This design was run with modified .lib files in place of the original ASAP7 PDK's. Gate delays, capacitances and power were changed (see the excerpt below), so these are not the results of the original ASAP7. The PDK's .lef, .gds and wire RC files are unchanged.

**src/rtl/bus_arbiter.sv**
```systemverilog
// bus_arbiter: two-requester round-robin arbiter driving the select line of a
// 2:1 bus multiplexer. Grants are registered and held until the owner releases
// (done pulse or dropped request); a waiting requester takes over with no idle
// cycle in between.
// Optional feature: define BUS_ARBITER_TIMEOUT_EN to revoke an owner that has
// held the bus for HOLD_MAX cycles while the other side is requesting.
module bus_arbiter #(
  parameter int unsigned HOLD_MAX = 8
) (
  input  logic clk,
  input  logic rst_n,
  input  logic req_a,
  input  logic req_b,
  input  logic done_a,
  input  logic done_b,
  output logic grant_a,
  output logic grant_b,
  output logic select,
  output logic busy,
  output logic timeout
);

  typedef enum logic [1:0] {
    IDLE  = 2'd0,
    OWN_A = 2'd1,
    OWN_B = 2'd2
  } state_t;

  state_t state;
  state_t state_nxt;

  // last_b = 1 when B was the most recent owner (A then wins the next tie)
  logic last_b;
  logic last_b_nxt;
  logic select_q;
  logic select_nxt;

  logic owner_release;
  logic other_req;
  logic hold_expired;
  logic revoke;

  if (HOLD_MAX < 2 || HOLD_MAX > 255) begin : g_hold_max_check
    $error("bus_arbiter: HOLD_MAX must be in 2..255");
  end

  // Release condition and competing request, seen from the current owner
  assign owner_release = ((state == OWN_A) && (done_a || !req_a)) ||
                         ((state == OWN_B) && (done_b || !req_b));
  assign other_req     = ((state == OWN_A) && req_b) ||
                         ((state == OWN_B) && req_a);
  // A voluntary release always takes precedence over a forced handoff
  assign revoke        = hold_expired && !owner_release && other_req;

`ifdef BUS_ARBITER_TIMEOUT_EN
  localparam logic [7:0] HOLD_LAST = 8'(HOLD_MAX - 1);

  logic [7:0] hold_cnt;
  logic       timeout_q;

  // Hold counter: clears on any state entry, saturates at HOLD_MAX-1 while owned
  always_ff @(posedge clk or negedge rst_n) begin
    if (!rst_n) begin
      hold_cnt <= '0;
    end else if (state_nxt != state) begin
      hold_cnt <= '0;
    end else if ((state != IDLE) && (hold_cnt != HOLD_LAST)) begin
      hold_cnt <= hold_cnt + 8'd1;
    end
  end

  // Timeout pulse: high during the first cycle after a forced handoff
  always_ff @(posedge clk or negedge rst_n) begin
    if (!rst_n) begin
      timeout_q <= 1'b0;
    end else begin
      timeout_q <= revoke;
    end
  end

  assign hold_expired = (state != IDLE) && (hold_cnt == HOLD_LAST);
  assign timeout      = timeout_q;
`else
  assign hold_expired = 1'b0;
  assign timeout      = 1'b0;
`endif

  // State, priority flag and select registers
  always_ff @(posedge clk or negedge rst_n) begin
    if (!rst_n) begin
      state    <= IDLE;
      last_b   <= 1'b1;
      select_q <= 1'b0;
    end else begin
      state    <= state_nxt;
      last_b   <= last_b_nxt;
      select_q <= select_nxt;
    end
  end

  // Next-state selection; select and priority follow whichever side is entered
  always_comb begin
    state_nxt  = state;
    last_b_nxt = last_b;
    select_nxt = select_q;

    case (state)
      IDLE: begin
        if (req_a && req_b) begin
          state_nxt = last_b ? OWN_A : OWN_B;
        end else if (req_a) begin
          state_nxt = OWN_A;
        end else if (req_b) begin
          state_nxt = OWN_B;
        end
      end
      OWN_A: begin
        if (owner_release) begin
          state_nxt = req_b ? OWN_B : IDLE;
        end else if (revoke) begin
          state_nxt = OWN_B;
        end
      end
      OWN_B: begin
        if (owner_release) begin
          state_nxt = req_a ? OWN_A : IDLE;
        end else if (revoke) begin
          state_nxt = OWN_A;
        end
      end
      default: begin
        state_nxt = IDLE;
      end
    endcase

    if (state_nxt == OWN_A) begin
      last_b_nxt = 1'b0;
      select_nxt = 1'b0;
    end else if (state_nxt == OWN_B) begin
      last_b_nxt = 1'b1;
      select_nxt = 1'b1;
    end
  end

  assign grant_a = (state == OWN_A);
  assign grant_b = (state == OWN_B);
  assign busy    = grant_a | grant_b;
  assign select  = select_q;

endmodule

```
**config.mk**
```make
export PLATFORM = asap7
export DESIGN_NAME = bus_arbiter
export DESIGN_NICKNAME = d
export VERILOG_FILES = /design/src/rtl/bus_arbiter.sv
export SDC_FILE = /design/constraint.sdc
export NUM_CORES = 1
export LEC_CHECK = 0
export BUFFER_PORTS_ARGS = -buffer_cell BUFx4_ASAP7_75t_R
export CORE_AREA = 1.2 1.2 5.3 5.5
export CORNER = WC
export CTS_BUF_LIST = BUFx8_ASAP7_75t_R
export DETAILED_ROUTE_END_ITERATION = 6
export DIE_AREA = 0 0 6.5 6.7
export PLACE_DENSITY = 0.4
export SLEW_MARGIN = 20
export SYNTH_ARGS = -nofsm -noshare
export SYNTH_HDL_FRONTEND = slang
export SYNTH_SLANG_ARGS = --single-unit
export WC_NLDM_LIB_FILES = /design/modified/asap7sc7p5t_AO_RVT_SS_nldm_211120.lib /design/modified/asap7sc7p5t_INVBUF_RVT_SS_nldm_220122.lib /design/modified/asap7sc7p5t_OA_RVT_SS_nldm_211120.lib /design/modified/asap7sc7p5t_SIMPLE_RVT_SS_nldm_211120.lib /design/modified/asap7sc7p5t_SEQ_RVT_SS_nldm_220123.lib
```
**constraint.sdc**
```tcl
# times in ps, capacitances in fF
create_clock -name clk -period 680 [get_ports clk]
set_clock_uncertainty 20 [all_clocks]
set_input_delay 136 -clock clk [delete_from_list [all_inputs] [get_ports clk]]
set_output_delay 136 -clock clk [all_outputs]
set_load 0.5 [all_outputs]
```
**asap7_excerpts/config.mk**
```make
# From asap7/config.mk (excerpt)
# A value set with ?= is a default, which the design's own settings replace.
export DONT_USE_CELLS          = *x1p*_ASAP7* *xp*_ASAP7*
export DONT_USE_CELLS          += SDF* ICG*
export IO_PLACER_H             ?= M4
export IO_PLACER_V             ?= M5
export MIN_ROUTING_LAYER       ?= M2
export MIN_CLK_ROUTING_LAYER   ?= M4
export MAX_ROUTING_LAYER       ?= M7
```
**asap7_excerpts/tech.lef**
```lef
# From asap7/lef/asap7_tech_1x_201209.lef (excerpt)
LAYER M1
  TYPE ROUTING ;
  DIRECTION VERTICAL ;
  PITCH 0.036 ;
  WIDTH 0.018 ;
END M1
LAYER M2
  TYPE ROUTING ;
  DIRECTION HORIZONTAL ;
  WIDTH 0.018 ;
  PITCH 0.045 0.036 ;
END M2
LAYER M3
  TYPE ROUTING ;
  DIRECTION VERTICAL ;
  PITCH 0.036 ;
  WIDTH 0.018 ;
END M3
LAYER M4
  TYPE ROUTING ;
  DIRECTION HORIZONTAL ;
  PITCH 0.048 ;
  WIDTH 0.024 ;
END M4
LAYER M5
  TYPE ROUTING ;
  DIRECTION VERTICAL ;
  PITCH 0.048 ;
  WIDTH 0.024 ;
END M5
LAYER M6
  TYPE ROUTING ;
  DIRECTION HORIZONTAL ;
  PITCH 0.064 ;
  WIDTH 0.032 ;
END M6
LAYER M7
  TYPE ROUTING ;
  DIRECTION VERTICAL ;
  PITCH 0.064 ;
  WIDTH 0.032 ;
  TYPE ROUTING ;
  DIRECTION VERTICAL ;
END M7
# From asap7/lef/asap7sc7p5t_28_R_1x_220121a.lef (excerpt)
SITE asap7sc7p5t
  CLASS CORE ;
  SIZE 0.054 BY 0.270 ;
END asap7sc7p5t
```
**asap7_excerpts/setRC.tcl**
```tcl
# From asap7/setRC.tcl (excerpt)
# Resistance in kohm and capacitance in fF, per um of wire. Final timing uses extracted values instead.
set_layer_rc -layer M2 -resistance 4.62311E-02 -capacitance 1.84542E-01
set_layer_rc -layer M3 -resistance 3.63251E-02 -capacitance 1.53955E-01
set_layer_rc -layer M4 -resistance 2.03083E-02 -capacitance 1.89434E-01
set_layer_rc -layer M5 -resistance 1.93005E-02 -capacitance 1.71593E-01
set_layer_rc -layer M6 -resistance 1.18619E-02 -capacitance 1.76146E-01
set_layer_rc -layer M7 -resistance 1.25311E-02 -capacitance 1.47030E-01
set_wire_rc -signal -resistance 3.23151E-02 -capacitance 1.73323E-01
set_wire_rc -clock -resistance 5.13971E-02 -capacitance 1.44549E-01
```
**asap7_excerpts/modified/cells.lib**
```liberty
/* Modified .lib (not the original ASAP7 values) */
/* Excerpt of the modified library that the flow read. It holds, for a selection of cell families,
   the type with the most instances after synthesis of the first run. It also covers part of the
   worst setup path after synthesis of the first run. Delay tables are given for some arcs of that
   path, cut to the rows and columns near its slews and loads. Where several tables fit an arc's
   edges, the slowest sets its delay; tables that set no delay on this path are left out. The other
   tables are samples, cut to their first index points. Units and nominal conditions, the same in
   each file, are given once. Other cells, attributes and tables are omitted. */
/* /design/modified/asap7sc7p5t_AO_RVT_SS_nldm_211120.lib (modified) */
library (asap7sc7p5t_AO_RVT_SS_nldm_211120) {
  delay_model : table_lookup;
  capacitive_load_unit (1,ff);
  leakage_power_unit : "1pW";
  time_unit : "1ps";
  voltage_unit : "1V";
  nom_voltage : 0.63;
  lu_table_template (delay_template_7x7_x1) {
    variable_1 : input_net_transition;
    variable_2 : total_output_net_capacitance;
  }
  power_lut_template (power_template_7x7_x1) {
    variable_1 : input_transition_time;
    variable_2 : total_output_net_capacitance;
  }
  cell (AO32x1_ASAP7_75t_R) {
    area : 0.11664;
    pin (Y) {
      direction : output;
      function : "(A1 * A2 * A3) + (B1 * B2)";
      max_capacitance : 46.08;
      timing () {
        related_pin : "B1";
        timing_sense : positive_unate;
        timing_type : combinational;
        when : "(A1 * A2 * !A3 * B2)";
        cell_fall (delay_template_7x7_x1) {
          index_1 ("20, 40");
          index_2 ("0.72, 1.44");
          values ( \
            "81.8935, 91.2332", \
            "92.8448, 102.152" \
          );
        }
      }
    }
    pin (A1) {
      direction : input;
      capacitance : 0.331554;
    }
    pin (A2) {
      direction : input;
      capacitance : 0.271826;
    }
    pin (A3) {
      direction : input;
      capacitance : 0.306119;
    }
    pin (B1) {
      direction : input;
      capacitance : 0.294928;
    }
    pin (B2) {
      direction : input;
      capacitance : 0.264897;
    }
  }
  cell (AOI21x1_ASAP7_75t_R) {
    area : 0.11664;
    leakage_power () {
      value : 3020.65;
    }
    pin (Y) {
      direction : output;
      function : "(!A1 * !B) + (!A2 * !B)";
      max_capacitance : 23.04;
      timing () {
        related_pin : "B";
        timing_sense : negative_unate;
        timing_type : combinational;
        when : "(A1 * !A2)";
        cell_rise (delay_template_7x7_x1) {
          index_1 ("10, 20");
          index_2 ("0.36, 0.72");
          values ( \
            "24.8404, 29.1792", \
            "30.2075, 34.4782" \
          );
        }
      }
      internal_power () {
        related_pin : "B";
        when : "(!A1 * !A2)";
        rise_power (power_template_7x7_x1) {
          index_1 ("5, 10");
          index_2 ("0.36, 0.72");
          values ( \
            "0.264861, 0.268104", \
            "0.260296, 0.262016" \
          );
        }
      }
    }
    pin (A1) {
      direction : input;
      capacitance : 0.730909;
    }
    pin (A2) {
      direction : input;
      capacitance : 0.6286;
    }
    pin (B) {
      direction : input;
      capacitance : 0.757108;
    }
  }
}
/* /design/modified/asap7sc7p5t_INVBUF_RVT_SS_nldm_220122.lib (modified) */
library (asap7sc7p5t_INVBUF_RVT_SS_nldm_211120) {
  lu_table_template (delay_template_7x7_x1) {
    variable_1 : input_net_transition;
    variable_2 : total_output_net_capacitance;
  }
  power_lut_template (power_template_7x7_x1) {
    variable_1 : input_transition_time;
    variable_2 : total_output_net_capacitance;
  }
  cell (BUFx6f_ASAP7_75t_R) {
    area : 0.1458;
    leakage_power () {
      value : 9391.8;
    }
    pin (Y) {
      direction : output;
      function : "A";
      max_capacitance : 184.32;
      timing () {
        related_pin : "A";
        timing_sense : positive_unate;
        timing_type : combinational;
        cell_fall (delay_template_7x7_x1) {
          index_1 ("10, 20, 40");
          index_2 ("2.88, 5.76");
          values ( \
            "35.7084, 40.3868", \
            "40.6196, 45.3914", \
            "50.3212, 55.1256" \
          );
        }
      }
    }
    pin (A) {
      direction : input;
      capacitance : 1.08566;
    }
  }
  cell (INVx1_ASAP7_75t_R) {
    area : 0.04374;
    leakage_power () {
      value : 1386.03;
    }
    pin (Y) {
      direction : output;
      function : "!A";
      max_capacitance : 46.08;
      timing () {
        related_pin : "A";
        timing_sense : negative_unate;
        timing_type : combinational;
        cell_rise (delay_template_7x7_x1) {
          index_1 ("5, 10, 20");
          index_2 ("0.72, 1.44, 2.88");
          values ( \
            "12.5194, 18.4254, 30.0872", \
            "14.7489, 20.6956, 32.3708", \
            "19.1646, 25.2363, 36.9377" \
          );
        }
      }
      internal_power () {
        related_pin : "A";
        rise_power (power_template_7x7_x1) {
          index_1 ("5, 10, 20");
          index_2 ("0.72, 1.44");
          values ( \
            "0.0901257, 0.091517", \
            "0.0875493, 0.0895325", \
            "0.0845973, 0.0859684" \
          );
        }
      }
    }
    pin (A) {
      direction : input;
      capacitance : 0.578766;
    }
  }
}
/* /design/modified/asap7sc7p5t_OA_RVT_SS_nldm_211120.lib (modified) */
library (asap7sc7p5t_OA_RVT_SS_nldm_211120) {
  lu_table_template (delay_template_7x7_x1) {
    variable_1 : input_net_transition;
    variable_2 : total_output_net_capacitance;
  }
  cell (OA211x2_ASAP7_75t_R) {
    area : 0.11664;
    leakage_power () {
      value : 4040.5;
    }
    pin (Y) {
      direction : output;
      function : "(A1 * B * C) + (A2 * B * C)";
      max_capacitance : 92.16;
      timing () {
        related_pin : "A1";
        timing_sense : positive_unate;
        timing_type : combinational;
        cell_rise (delay_template_7x7_x1) {
          index_1 ("5, 10, 20");
          index_2 ("1.44, 2.88, 5.76");
          values ( \
            "60.5342, 70.9734, 88.4478", \
            "62.7542, 73.1678, 90.6634", \
            "67.4923, 77.9363, 95.4013" \
          );
        }
      }
    }
    pin (A1) {
      direction : input;
      capacitance : 0.452518;
    }
    pin (A2) {
      direction : input;
      capacitance : 0.481403;
    }
    pin (B) {
      direction : input;
      capacitance : 0.364942;
    }
    pin (C) {
      direction : input;
      capacitance : 0.375156;
    }
  }
}
/* /design/modified/asap7sc7p5t_SIMPLE_RVT_SS_nldm_211120.lib (modified) */
library (asap7sc7p5t_SIMPLE_RVT_SS_nldm_211120) {
  lu_table_template (delay_template_7x7_x1) {
    variable_1 : input_net_transition;
    variable_2 : total_output_net_capacitance;
  }
  cell (AND2x2_ASAP7_75t_R) {
    area : 0.08748;
    leakage_power () {
      value : 2552.06;
    }
    pin (Y) {
      direction : output;
      function : "(A * B)";
      max_capacitance : 92.16;
    }
    pin (A) {
      direction : input;
      capacitance : 0.402746;
    }
    pin (B) {
      direction : input;
      capacitance : 0.441349;
    }
  }
  cell (AND3x1_ASAP7_75t_R) {
    area : 0.08748;
    pin (Y) {
      direction : output;
      function : "(A * B * C)";
      max_capacitance : 46.08;
      timing () {
        related_pin : "A";
        timing_sense : positive_unate;
        timing_type : combinational;
        cell_rise (delay_template_7x7_x1) {
          index_1 ("80, 160");
          index_2 ("0.72, 1.44, 2.88");
          values ( \
            "85.0818, 95.0607, 112.525", \
            "106.583, 116.821, 134.626" \
          );
        }
      }
    }
    pin (A) {
      direction : input;
      capacitance : 0.493801;
    }
    pin (B) {
      direction : input;
      capacitance : 0.46002;
    }
    pin (C) {
      direction : input;
      capacitance : 0.459309;
    }
  }
  cell (NAND2x1_ASAP7_75t_R) {
    area : 0.08748;
    leakage_power () {
      value : 1468.66;
    }
    pin (Y) {
      direction : output;
      function : "(!A) + (!B)";
      max_capacitance : 46.08;
      timing () {
        related_pin : "A";
        timing_sense : negative_unate;
        timing_type : combinational;
        cell_rise (delay_template_7x7_x1) {
          index_1 ("5, 10, 20");
          index_2 ("0.72, 1.44, 2.88");
          values ( \
            "16.7568, 22.0701, 32.4729", \
            "18.5974, 23.9564, 34.4023", \
            "22.5576, 27.8841, 38.3304" \
          );
        }
      }
    }
    pin (A) {
      direction : input;
      capacitance : 0.943397;
    }
    pin (B) {
      direction : input;
      capacitance : 0.942933;
    }
  }
  cell (OR2x2_ASAP7_75t_R) {
    area : 0.08748;
    leakage_power () {
      value : 3862.21;
    }
    pin (Y) {
      direction : output;
      function : "(A) + (B)";
      max_capacitance : 92.16;
      timing () {
        related_pin : "A";
        timing_sense : positive_unate;
        timing_type : combinational;
        cell_rise (delay_template_7x7_x1) {
          index_1 ("5, 10");
          index_2 ("1.44, 2.88");
          values ( \
            "29.6853, 35.7235", \
            "31.8282, 37.8607" \
          );
        }
      }
    }
    pin (A) {
      direction : input;
      capacitance : 0.496686;
    }
    pin (B) {
      direction : input;
      capacitance : 0.511162;
    }
  }
  cell (TIEHIx1_ASAP7_75t_R) {
    area : 0.04374;
    leakage_power () {
      value : 1.43322;
    }
    pin (H) {
      direction : output;
      function : "1";
    }
  }
}
/* /design/modified/asap7sc7p5t_SEQ_RVT_SS_nldm_220123.lib (modified) */
library (asap7sc7p5t_SEQ_RVT_SS_nldm_220123) {
  lu_table_template (delay_template_7x7) {
    variable_1 : input_net_transition;
    variable_2 : total_output_net_capacitance;
  }
  power_lut_template (passive_power_template_7x1) {
    variable_1 : input_transition_time;
  }
  cell (DFFASRHQNx1_ASAP7_75t_R) {
    area : 0.37908;
    leakage_power () {
      value : 6366.98;
    }
    pin (QN) {
      direction : output;
      function : "IQN";
      max_capacitance : 46.08;
      timing () {
        related_pin : "CLK";
        timing_sense : non_unate;
        timing_type : rising_edge;
        cell_rise (delay_template_7x7) {
          index_1 ("5, 10");
          index_2 ("1.44, 2.88");
          values ( \
            "151.211, 175.614", \
            "154.571, 178.968" \
          );
        }
      }
    }
    pin (CLK) {
      direction : input;
      capacitance : 0.442662;
      internal_power () {
        when : "(!D * !RESETN * !SETN * !QN)";
        rise_power (passive_power_template_7x1) {
          index_1 ("5, 10, 20");
          values ( \
            "0.250476, 0.248621, 0.245683" \
          );
        }
      }
    }
    pin (D) {
      direction : input;
      capacitance : 0.538367;
    }
    pin (RESETN) {
      direction : input;
      capacitance : 0.718106;
    }
    pin (SETN) {
      direction : input;
      capacitance : 1.04694;
    }
    ff (IQN,IQNN) {
      clear : "!SETN";
      clocked_on : "CLK";
      next_state : "!D";
      preset : "!RESETN";
    }
  }
}
```
Results with the modified .lib:
# Use of the excerpt's cells after synthesis of the first run

Cells by type:

| cell                         | number | area of all instances (um^2) |
|---|---|---|
| INVx1                        | 6      | 0.262 |
| DFFASRHQNx1                  | 4      | 1.516 |
| AOI21x1                      | 3      | 0.350 |
| OA211x2                      | 2      | 0.233 |
| AND2x2                       | 2      | 0.175 |
| BUFx6f                       | 1      | 0.146 |
| AO32x1                       | 1      | 0.117 |
| AND3x1                       | 1      | 0.087 |
| NAND2x1                      | 1      | 0.087 |
| OR2x2                        | 1      | 0.087 |
| TIEHIx1                      | 1      | 0.044 |
| types not in the excerpt (5) | 5      | 0.496 |
| all cells                    | 28     | 3.601 |

# Worst setup path after synthesis of the first run, arc by arc

Ideal clock, no wire load.

Path kind: reg2reg
Launch clock arrival: 0.0 ps

Arc by arc:

| cell        | pins      | edge in and out | input slew (ps) | load (fF) | arc delay (ps) | output arrival (ps) |
|---|---|---|---|---|---|---|
| DFFASRHQNx1 | CLK to QN | rise to rise    | 0.0             | 2.29      | 162.3          | 162.3 |
| AND3x1      | A to Y    | rise to rise    | 97.4            | 0.76      | 90.3           | 252.6 |
| AOI21x1     | B to Y    | rise to fall    | 38.2            | 0.29      | 27.8           | 280.4 |
| AO32x1      | B1 to Y   | fall to fall    | 39.0            | 1.08      | 97.0           | 377.4 |
| BUFx6f      | A to Y    | fall to fall    | 39.3            | 2.04      | 48.6           | 426.0 |
| AOI21x1     | B to Y    | fall to rise    | 16.4            | 0.54      | 30.4           | 456.4 |

Arrival: 456.4 ps
Required time: 580.6 ps
Slack: 124.2 ps

Results with the modified .lib:
==> metrics.md, run 1 <==
| Metric | Value |
|---|---|
| Status | `finished, final reports clean` |
| Slew @ Worst Pin | `between 100 and 150 ps` |
| Count leader, synth | `INVx1` |
| CTS resizes | `0` |
| Relative slew slack | `64.7%` |
| I/O pin count | `11` |
| Wire per inst | `around 1.0 um` |
| M2 usage | `slightly above 4%` |
| H-tree levels | `1` |
| Most frequent cells after synthesis | `INVx1 (6), DFFASRHQNx1 (4), AOI21x1 (3)` |
| Routed wire length | `72 um` |
| Die width | `6.50 um` |
| Vias | `282` |
| R2R Setup Slk | `110 ps` |
| Fin. Hold Viols | `0` |
| Crit path cell chain | `INVx1 -> AND2x2 -> OR2x2 -> BUFx4` |
| Leak | `0.0917 uW` |
| Worst path arrival time | `around 500 ps` |
| R2R Path End | `last_b$_DFFE_PN1P_` |
| Dpl ws | `109 ps` |
| Detailed-route DRC error count | `0` |
| GR Util M3 | `4.27%` |
| Pwr Density | `roughly 8000 nW/um^2` |
| RSZ-0062 raised after global routing | `false` |
| Top post-synthesis cells by area | `DFFASRHQNx1 (42%), AOI21x1 (9.7%), INVx1 (7.3%)` |
| Grt ovf | `0` |
| Synth Flop Type | `DFFASRHQNx1` |
| Crit start category | `flip-flop` |
| Worst hold path type | `in2async` |
| Post-CTS setup buffer count | `0` |
| Ys Warns | `1` |
| Max incr delay on CP | `183 ps` |
| Via density | `slightly below 4` |
| RR Startpoint | `state[0]$_DFF_PN0_` |
| CTS tree | `built` |
| Total Nets Final | `49` |
| Clk Latency, worst-skew pair | `between 80 and 90 ps` |
| Fraction of layout cells with a size suffix above 1 | `between 40 and 50%` |
| Busiest grt layer | `M3` |
| Vias in the first global route | `274` |
| # Max-Cap Violations | `0` |
| Crit end category | `primary output` |
| Final setup viols | `0` |
| Area Growth Syn to Fin | `62.0%` |
| Top delay family on crit path | `flip-flops` |
| DP Wirelength | `60.8 um` |
| Die height | `6.70 um` |
| Critical path class | `reg2out` |
| Die footprint | `43.6 um^2` |
| Fin Setup TNS | `0 ps` |
| Starting Density | `between 20 and 25%` |
| GRT Overall Usage | `2.41%` |
| Port Buffer Count | `9` |
| Internal power | `35.9 uW` |
| Tot Pwr | `46.6 uW` |
| Clock period minus worst slack | `648 ps` |
| Crit Path Max Fanout | `4` |
| Fmax | `around 1500 MHz` |
| M4 Usage GRT | `1.45%` |
| Total CTS buffers | `3` |
| Final clock period utilization by the worst path | `95.3%` |
| Clk network pwr share | `about a third` |
| Cts hold-fix bufs | `0` |
| Critical path buffers and inverters | `2` |
| Synthesized netlist cell count | `28` |
| CTS root buf | `BUFx8` |
| Comb pwr share | `between 30% and 40%` |
| Worst r2r path cells | `4` |
| Number of synthesized register bits | `4` |
| Sw Ratio | `22.8%` |
| Register area share after synthesis | `42.1%` |
| Post-synth top area share | `42.1%` |
| Longest Clk Path Bufs | `2` |
| Final WS setup | `32.1 ps` |
| Ant. Diodes | `0` |
| Initial DRC count | `4` |
| Largest net degree at the start of global routing | `6` |
| Fin cells | `71` |
| Net switching power | `10.6 uW` |
| Slew Limit Fails | `0` |
| CTS Sinks | `4` |
| Peak supply drop | `1240 uV` |
| Reg power frac | `28.5%` |
| CTS clk-pin slew, worst paths | `18 ps` |
| Core Rows | `15` |
| Unique masters post-synth | `16` |
| GPL Wtd Cong | `around 0.45` |
| Mean post-synth cell area | `0.129 um^2` |
| Post-Syn Area | `about 3.6 um^2` |
| Drt pass-1 iters | `2` |
| Core area | `16.4 um^2` |
| Async set-reset flop share out of synthesis | `100%` |
| First-pass GRT wire length | `121 um` |
| Yosys top cell by area | `DFFASRHQNx1` |
| Worst path required time | `roughly 520 ps` |
| ANT nets after route | `0` |
| Dpl cells | `68` |
| Crit path max-delay cell type | `DFFASRHQNx1` |
cells by family after synthesis:
kind of cell / count (synthesis) / synth area share (%)
buf+inv: 8 / 13.4
compound gates: 7 / 23.5
simple gates: 7 / 18.6
flops: 4 / 42.1
other cells: 2 / 2.43
sequential cells by signal, summed over array words and instances, names as in the netlist:
register  flops
state         2
last_b        1
select        1
final cells by class:
| type | count | area, um^2 |
|---|---|---|
| Timing Repair Buffer | 9 | 0.919 |
| Fill cell | 95 | 10.6 |
| Sequential cell | 4 | 1.52 |
| Tie cell | 5 | 0.219 |
| Multi-Input combinational cell | 14 | 1.52 |
| Tap cell | 30 | 0.875 |
| Clock buffer | 3 | 0.525 |
| Inverter | 6 | 0.262 |
through the flow:
stage,hold slack (ps),instance area [um^2],util (%)
CTS,5.53,5.83,35.6
floorplan,38.5,3.73,-
global placement,97.6,5.31,32.4
finish,5.12,5.83,35.6
global route,6.26,5.83,35.6
detailed placement,97.3,5.31,32.4
placed cells by master (no fill, tap or decap), drive strengths merged:
master     instances
AND3               1
AND2               3
AO32               1
TIEHI              4
INV                6
NAND2              1
AOI21              3
OR2                1
AOI22              1
OA211              2
OR3                1
TIELO              1
BUF               12
DFFASRHQN          4
metal layers:
layer	share of wire (%)	wire length, um
M7	0	0
M6	0	0
M4	15	11
M2	32	23
M5	6.9	5
M3	43	31
how the worst max path moves through the flow:
stage,start,to,slack [ps],depth (start not counted)
CTS,state[0]$_DFF_PN0_,busy,33,4
global route,state[0]$_DFF_PN0_,busy,22,4
global placement,state[0]$_DFF_PN0_,select$_DFFE_PN0P_,123,4
floorplan,state[0]$_DFF_PN0_,last_b$_DFFE_PN1P_,124,5
detailed placement,state[0]$_DFF_PN0_,last_b$_DFFE_PN1P_,109,4
finish,state[0]$_DFF_PN0_,busy,32,4
worst register-to-register path, delay by kind of cell (launching register included):
kind | cells | stage delay (ps)
AO/OA/AOI/OAI | 3 | 202
flip-flops | 1 | 183
AND/OR/NAND/NOR | 1 | 96
power by group through the flow:
| stage | combinational, uW | clock, uW | sequential [uW] |
|---|---|---|---|
| floorplan | 13.4 | 0 | 13.0 |
| global placement | 18.5 | 0 | 13.4 |
| detailed placement | 18.8 | 0 | 13.4 |
| CTS | 18.8 | 14.9 | 13.3 |
| global route | 19.7 | 15.6 | 13.5 |
| finish | 18.5 | 14.8 | 13.3 |
Note: power is estimated with default switching activity, not from simulation.
==> run 2, diff against run 1 <==
--- a/config.mk
+++ b/config.mk
@@ -14,2 +14,3 @@
 export PLACE_DENSITY = 0.4
+export SETUP_SLACK_MARGIN = 50.0
 export SLEW_MARGIN = 20
==> constraint.sdc (replaced) <==
# times in ps, capacitances in fF
create_clock -name clk -period 680 [get_ports clk]
set_clock_uncertainty 20 [all_clocks]
set_input_delay 34 -clock clk [delete_from_list [all_inputs] [get_ports clk]]
set_output_delay 34 -clock clk [all_outputs]
set_load 0.5 [all_outputs]
Results with the modified .lib:
==> metrics.md, run 2 (synthesis results as in run 1) <==
| Metric | Value |
|---|---|
| Status | `finished, final reports clean` |
| Grt ovf | `0 (unchanged)` |
| Leak | `0.0964 uW (+5.1%)` |
| Total CTS buffers | `3 (unchanged)` |
| Worst hold path type | `in2async` |
| RR Startpoint | `state[0]$_DFF_PN0_` |
| Slew Limit Fails | `0 (unchanged)` |
| Crit path cell chain | `AND3x1 -> AOI21x1 -> AO32x1 -> AOI21x1` |
| Starting Density | `22.0% (unchanged)` |
| DP Wirelength | `60.8 um (unchanged)` |
| Wire per inst | `0.973 um (-4.1%)` |
| Critical path buffers and inverters | `0 (-2)` |
| Core area | `16.4 um^2 (unchanged)` |
| ANT nets after route | `0 (unchanged)` |
| Post-CTS setup buffer count | `0 (unchanged)` |
| CTS tree | `built` |
| I/O pin count | `11 (unchanged)` |
| CTS Sinks | `4 (unchanged)` |
| Crit path max-delay cell type | `DFFASRHQNx1` |
| Register area | `1.52 um^2 (unchanged)` |
| CTS root buf | `BUFx8` |
| CTS clk-pin slew, worst paths | `18 ps (about the same)` |
| H-tree levels | `1 (unchanged)` |
| Vias in the first global route | `296 (+8.0%)` |
| Fin Setup TNS | `0 ps (unchanged)` |
| Longest Clk Path Bufs | `2 (unchanged)` |
| GR Util M3 | `4.42% (+0.15 points)` |
| Fmax | `1760 MHz (+14%)` |
| Worst path arrival time | `565 ps (+73 ps)` |
| CP most frequent cell | `AOI21x1` |
| Crit end category | `flip-flop` |
| Peak supply drop | `1250 uV (+0.24%)` |
| Final setup viols | `0 (unchanged)` |
| Top delay family on crit path | `compound AO/OA/AOI/OAI gates` |
| Die height | `6.70 um (unchanged)` |
| GRT Overall Usage | `2.43% (+0.017 points)` |
| Commonest non-fill, non-tap cell in the layout | `BUFx4` |
| Dpl cells | `68 (unchanged)` |
| Critical path class | `reg2reg` |
| Initial DRC count | `4 (unchanged)` |
| Area of the multi-input gates | `1.52 um^2 (unchanged)` |
| Commonest non-fill, non-tap cells in the layout | `BUFx4 (9), INVx1 (6), DFFASRHQNx1 (4), TIEHIx1 (4)` |
| Max incr delay on CP | `183 ps (about the same)` |
| First-pass GRT wire length | `121 um (unchanged)` |
| Fraction of layout cells with a size suffix above 1 | `47.7% (+3.8 points)` |
| RSZ-0062 raised after global routing | `false` |
| Relative slew slack | `64.7% (about the same)` |
| Detailed-route DRC error count | `0 (unchanged)` |
| Clk Latency, worst-skew pair | `83 ps (about the same)` |
| Slew @ Worst Pin | `113 ps (-0.0183 ps)` |
| Largest Register | `state` |
| Vias | `292 (+3.5%)` |
| Largest register FFs | `2 (unchanged)` |
| Total Nets Final | `52 (+6.1%)` |
| Fin. Hold Viols | `0 (unchanged)` |
| M2 usage | `4.19% (+0.086 points)` |
| Via density | `3.95 (-0.65%)` |
| M4 Usage GRT | `1.26% (-0.19 points)` |
| Port Buffer Count | `9 (unchanged)` |
| # fillers | `90 (-5.3%)` |
| Largest net degree at the start of global routing | `6 (unchanged)` |
| Busiest grt layer | `M3` |
| CP startpoint | `state[0]$_DFF_PN0_` |
| GPL Wtd Cong | `0.449 (unchanged)` |
| Crit Path Max Fanout | `4 (unchanged)` |
| Worst path required time | `676 ps (+152 ps)` |
| Final clock period utilization by the worst path | `83.7% (-12 points)` |
| Die footprint | `43.6 um^2 (unchanged)` |
| Area Growth Syn to Fin | `68.0%` |
| Core Rows | `15 (unchanged)` |
| Die width | `6.50 um (unchanged)` |
| Drt pass-1 iters | `2 (unchanged)` |
| Clock period minus worst slack | `569 ps (-78.6 ps)` |
| Routed wire length | `72 um (unchanged)` |
| Hold slack final | `15.0 ps (+9.91 ps)` |
| # Max-Cap Violations | `0 (unchanged)` |
| Ant. Diodes | `0 (unchanged)` |
| Crit start category | `flip-flop` |
| Pwr Density | `7750 nW/um^2 (-3.1%)` |
| Fin cells | `74 (+4.2%)` |
run 2: layer usage:
layer | part of all wire (%) | routed length [um]
M2 | 35 | 25
M3 | 44 | 32
M4 | 13 | 9
M5 | 6.9 | 5
M6 | 0 | 0
M7 | 0 | 0
run 2: power breakdown:
part	total, uW	switching (uW)	internal, uW
logic	18.8	5.86	12.8
clock network	14.8	2.41	12.4
registers	13.3	2.39	10.9
run 2: final cells by class:
class	instances	share of cell area [%]
Multi-Input combinational cell	14	25.1
Tie cell	5	3.61
Clock buffer	3	8.67
Sequential cell	4	25.1
Tap cell	30	14.5
Inverter	6	4.34
Timing Repair Buffer	12	18.8
run 2: tightest hold or removal path, cell delays in order:
cell and delay [ps]:
BUFx2 26, BUFx2 34, BUFx4 44, BUFx2 48
run 2: metrics by stage:
step	utilization, %	setup WS [ps]	cell area, um^2	power (uW)
finish	36.9	111	6.05	46.9
global route	36.9	89.5	6.05	49.0
CTS	36.9	110	6.05	47.2
detailed placement	32.4	109	5.31	32.2
global placement	32.4	123	5.31	31.9
floorplan	-	124	3.73	26.4
run 2: final timing paths:
kind / endpoint / slack (ps) / cells after the start
min in group clk: state[1]$_DFF_PN0_ / 19 / 3
max in group asynchronous: last_b$_DFFE_PN1P_ / 569 / 4
hold reg to reg: select$_DFFE_PN0P_ / 142 / 1
hold / removal: last_b$_DFFE_PN1P_ / 15 / 4
setup reg to reg: last_b$_DFFE_PN1P_ / 111 / 4
setup / recovery: last_b$_DFFE_PN1P_ / 111 / 4
run 2: what timing repair did:
action	in CTS	in global routing
hold buffers	3	0
hold endpoints to repair	4	0
gates resized for setup	0	0
==> run 3, diff against run 2 <==
Settings changed: ABC_AREA from default to 1, PLACE_DENSITY 0.4 to 0.52.
Clock period 680 ps to 580 ps, I/O delays scaled along.
Results with the modified .lib:
==> metrics.md, run 3 <==
| Metric | Value |
|---|---|
| Sw Ratio | `32.5% (+9.7 points)` |
| Die width | `6.50 um (unchanged)` |
| Status | `finished, final reports clean` |
| Async set-reset flop share out of synthesis | `100% (unchanged)` |
| Final core occ | `50.2% (+13 points)` |
| Longest Clk Path Bufs | `2 (unchanged)` |
| Worst path arrival time | `515 ps (-50 ps)` |
| Detailed-route DRC error count | `0 (unchanged)` |
| CTS clk-pin slew, worst paths | `18 ps (about the same)` |
| GRT Overall Usage | `2.89% (+0.46 points)` |
| Critical path class | `reg2reg` |
| Commonest non-fill, non-tap cells in the layout | `BUFx4 (9), NAND2x1 (8), NOR2x1 (8)` |
| CTS resizes | `0 (unchanged)` |
| R2R Path End | `select$_DFFE_PN0P_` |
| Grt ovf | `0 (unchanged)` |
| Yosys top cell by area | `DFFASRHQNx1` |
| CTS root buf | `BUFx8` |
| Crit start category | `flip-flop` |
| Total CTS buffers | `3 (unchanged)` |
| Net switching power | `22.9 uW (+120%)` |
| Core area | `16.4 um^2 (unchanged)` |
| Total Nets Final | `72 (+38%)` |
| First-pass GRT wire length | `148 um (+22%)` |
| I/O pin count | `11 (unchanged)` |
| Number of synthesized register bits | `4 (unchanged)` |
| Clock period minus worst slack | `504 ps (-65.3 ps)` |
| Top post-synthesis cells by area | `DFFASRHQNx1 (28%), NAND2x1 (13%), NOR2x1 (13%)` |
| Worst r2r path cells | `8 (+4)` |
| Via density | `3.89 (-1.3%)` |
| Crit Path Max Fanout | `3 (-1)` |
| Worst hold path type | `in2async` |
| Vias | `366 (+25%)` |
| # fillers | `100 (+11%)` |
| Clk Latency, worst-skew pair | `83 ps (about the same)` |
| Clk network pwr share | `24.8% (-6.8 points)` |
| RSZ-0062 raised after global routing | `false` |
| Final setup viols | `0 (unchanged)` |
| GPL Wtd Cong | `0.469 (+4.5%)` |
| Largest net degree at the start of global routing | `5 (-1)` |
| Die footprint | `43.6 um^2 (unchanged)` |
| R2R Setup Slk | `76 ps (-35 ps)` |
| Starting Density | `33.3% (+11 points)` |
| Core Rows | `15 (unchanged)` |
| DP Wirelength | `71.5 um (+18%)` |
| Reg power frac | `19.6% (-8.7 points)` |
| Mean post-synth cell area | `0.122 um^2 (-5.5%)` |
| Fraction of layout cells with a size suffix above 1 | `50.0% (+2.3 points)` |
| Largest Register | `state` |
| Synth Flop Type | `DFFASRHQNx1` |
| Largest register FFs | `2 (unchanged)` |
| Slew @ Worst Pin | `84.0 ps (-28.8 ps)` |
| H-tree levels | `1 (unchanged)` |
| # Max-Cap Violations | `0 (unchanged)` |
| Post-synth top area share | `27.7% (-14 points)` |
| Fin Setup TNS | `0 ps (unchanged)` |
| Final clock period utilization by the worst path | `86.9% (+3.2 points)` |
| Internal power | `47.6 uW (+32%)` |
| Worst path required time | `591 ps (-85 ps)` |
| Peak supply drop | `1890 uV (+51%)` |
| Most frequent cells after synthesis | `NAND2x1 (8), NOR2x1 (8), DFFASRHQNx1 (4), NOR2x2 (4)` |
| ANT nets after route | `0 (unchanged)` |
| Die height | `6.70 um (unchanged)` |
| Register area share after synthesis | `27.7% (-14 points)` |
| CTS tree | `built` |
| Area Growth Syn to Fin | `50.7%` |
| Ys Warns | `1 (unchanged)` |
| Vias in the first global route | `403 (+36%)` |
| Wire per inst | `0.883 um (-9.2%)` |
| Ant. Diodes | `0 (unchanged)` |
| Routed wire length | `83 um (+15%)` |
| Port Buffer Count | `9 (unchanged)` |
| Post-Syn Area | `5.47 um^2 (+52%)` |
| RR Startpoint | `state[0]$_DFF_PN0_` |
| Relative slew slack | `73.7% (+9.0 points)` |
| Commonest non-fill, non-tap cell in the layout | `BUFx4` |
| Pwr Density | `8580 nW/um^2 (+11%)` |
| Initial DRC count | `7 (+3)` |
| Leak | `0.150 uW (+56%)` |
| Fin. Hold Viols | `0 (unchanged)` |
| Crit end category | `flip-flop` |
| Slew Limit Fails | `0 (unchanged)` |
| Unique masters post-synth | `17 (+1)` |
| Comb pwr share | `55.5% (+16 points)` |
| CTS Sinks | `4 (unchanged)` |
| Synthesized netlist cell count | `45 (+61%)` |
| Drt pass-1 iters | `2 (unchanged)` |
| Fmax | `1980 MHz (+13%)` |
[run 3: cell count changes after synthesis, sizes merged, moves of 2 or more]
cell	change
NOR3	+2
INV	+2
AOI21	-2
NAND2	+10
AND2	-2
NOR2	+12
OA211	-2
[run 3: repair_timing]
| action | 4_1_cts | 5_1_grt |
|---|---|---|
| hold buffers | 3 | 0 |
| setup buffers | 1 | 1 |
| gates cloned | 0 | 0 |
| setup endpoints to repair | 2 | 2 |
| endpoints found under the hold margin | 4 | 0 |
[run 3: cell families (layout without fill, tap and decap cells)]
logic type	after synthesis	after routing	synth area share (%)
simple gates	28	28	56.0
buf+inv	9	25	10.4
flops	4	4	27.7
other cells	2	5	1.60
compound gates	2	2	4.27
[run 3: critical path, stage by stage (launching register included)]
cell,delay [ps]
DFFASRHQNx1,152
BUFx3,69
INVx3,22
NAND2x2,26
NOR2x1,34
NOR2x1,31
NOR2x1,37
NOR3x1,38
NOR2x2,21
[run 3: worst max-delay path by stage]
| stage | startpoint | end | cells past startpoint |
|---|---|---|---|
| floorplan | state[0]$_DFF_PN0_ | last_b$_DFFE_PN1P_ | 7 |
| global placement | state[0]$_DFF_PN0_ | select$_DFFE_PN0P_ | 7 |
| detailed placement | state[0]$_DFF_PN0_ | last_b$_DFFE_PN1P_ | 7 |
| CTS | state[1]$_DFF_PN0_ | last_b$_DFFE_PN1P_ | 7 |
| global route | state[0]$_DFF_PN0_ | last_b$_DFFE_PN1P_ | 8 |
| finish | state[0]$_DFF_PN0_ | select$_DFFE_PN0P_ | 8 |
[run 3: area by class of cell]
class / instances / area (um^2) / area share [%]
Multi-Input combinational cell: 30 / 3.30 / 40.0
Tie cell: 5 / 0.219 / 2.65
Sequential cell: 4 / 1.52 / 18.4
Clock buffer: 3 / 0.525 / 6.37
Inverter: 8 / 0.496 / 6.02
Timing Repair Buffer: 14 / 1.31 / 15.9
Tap cell: 30 / 0.875 / 10.6
[run 3: per-layer routing]
layer | vias up | wire length, um | part of all wire [%] | track usage, %
M6 | 0 | 0 | 0 | 0
M2 | 180 | 29 | 35 | 4.89
M5 | 0 | 5 | 6.0 | 2.37
M7 | - | 0 | 0 | 0
M4 | 11 | 7 | 8.4 | 1.94
M1 | 161 | - | - | -
M3 | 14 | 41 | 49 | 5.26
[run 3: power by group through the flow]
stage,sequential [uW],clock (uW),combinational [uW]
2_1_floorplan,16.0,0,26.6
3_3_place_gp,16.2,0,35.8
3_5_place_dp,16.2,0,35.5
4_1_cts,14.9,17.5,37.9
5_1_grt,14.1,17.9,42.1
6_report,13.9,17.5,39.2
[run 3: stage by stage]
stage	instance area [um^2]	std cells	hold WS (ps)	total power (uW)	setup slack, ps
final	8.24	94	11.2	70.7	76.0
after global routing	8.24	94	13.3	74.1	52.4
after CTS	8.15	93	11.5	70.4	57.0
after detailed placement	7.32	86	-8.94	51.7	44.3
after global placement	7.32	86	-8.30	52.0	42.8
after floorplan	5.60	48	-68.5	42.6	60.0
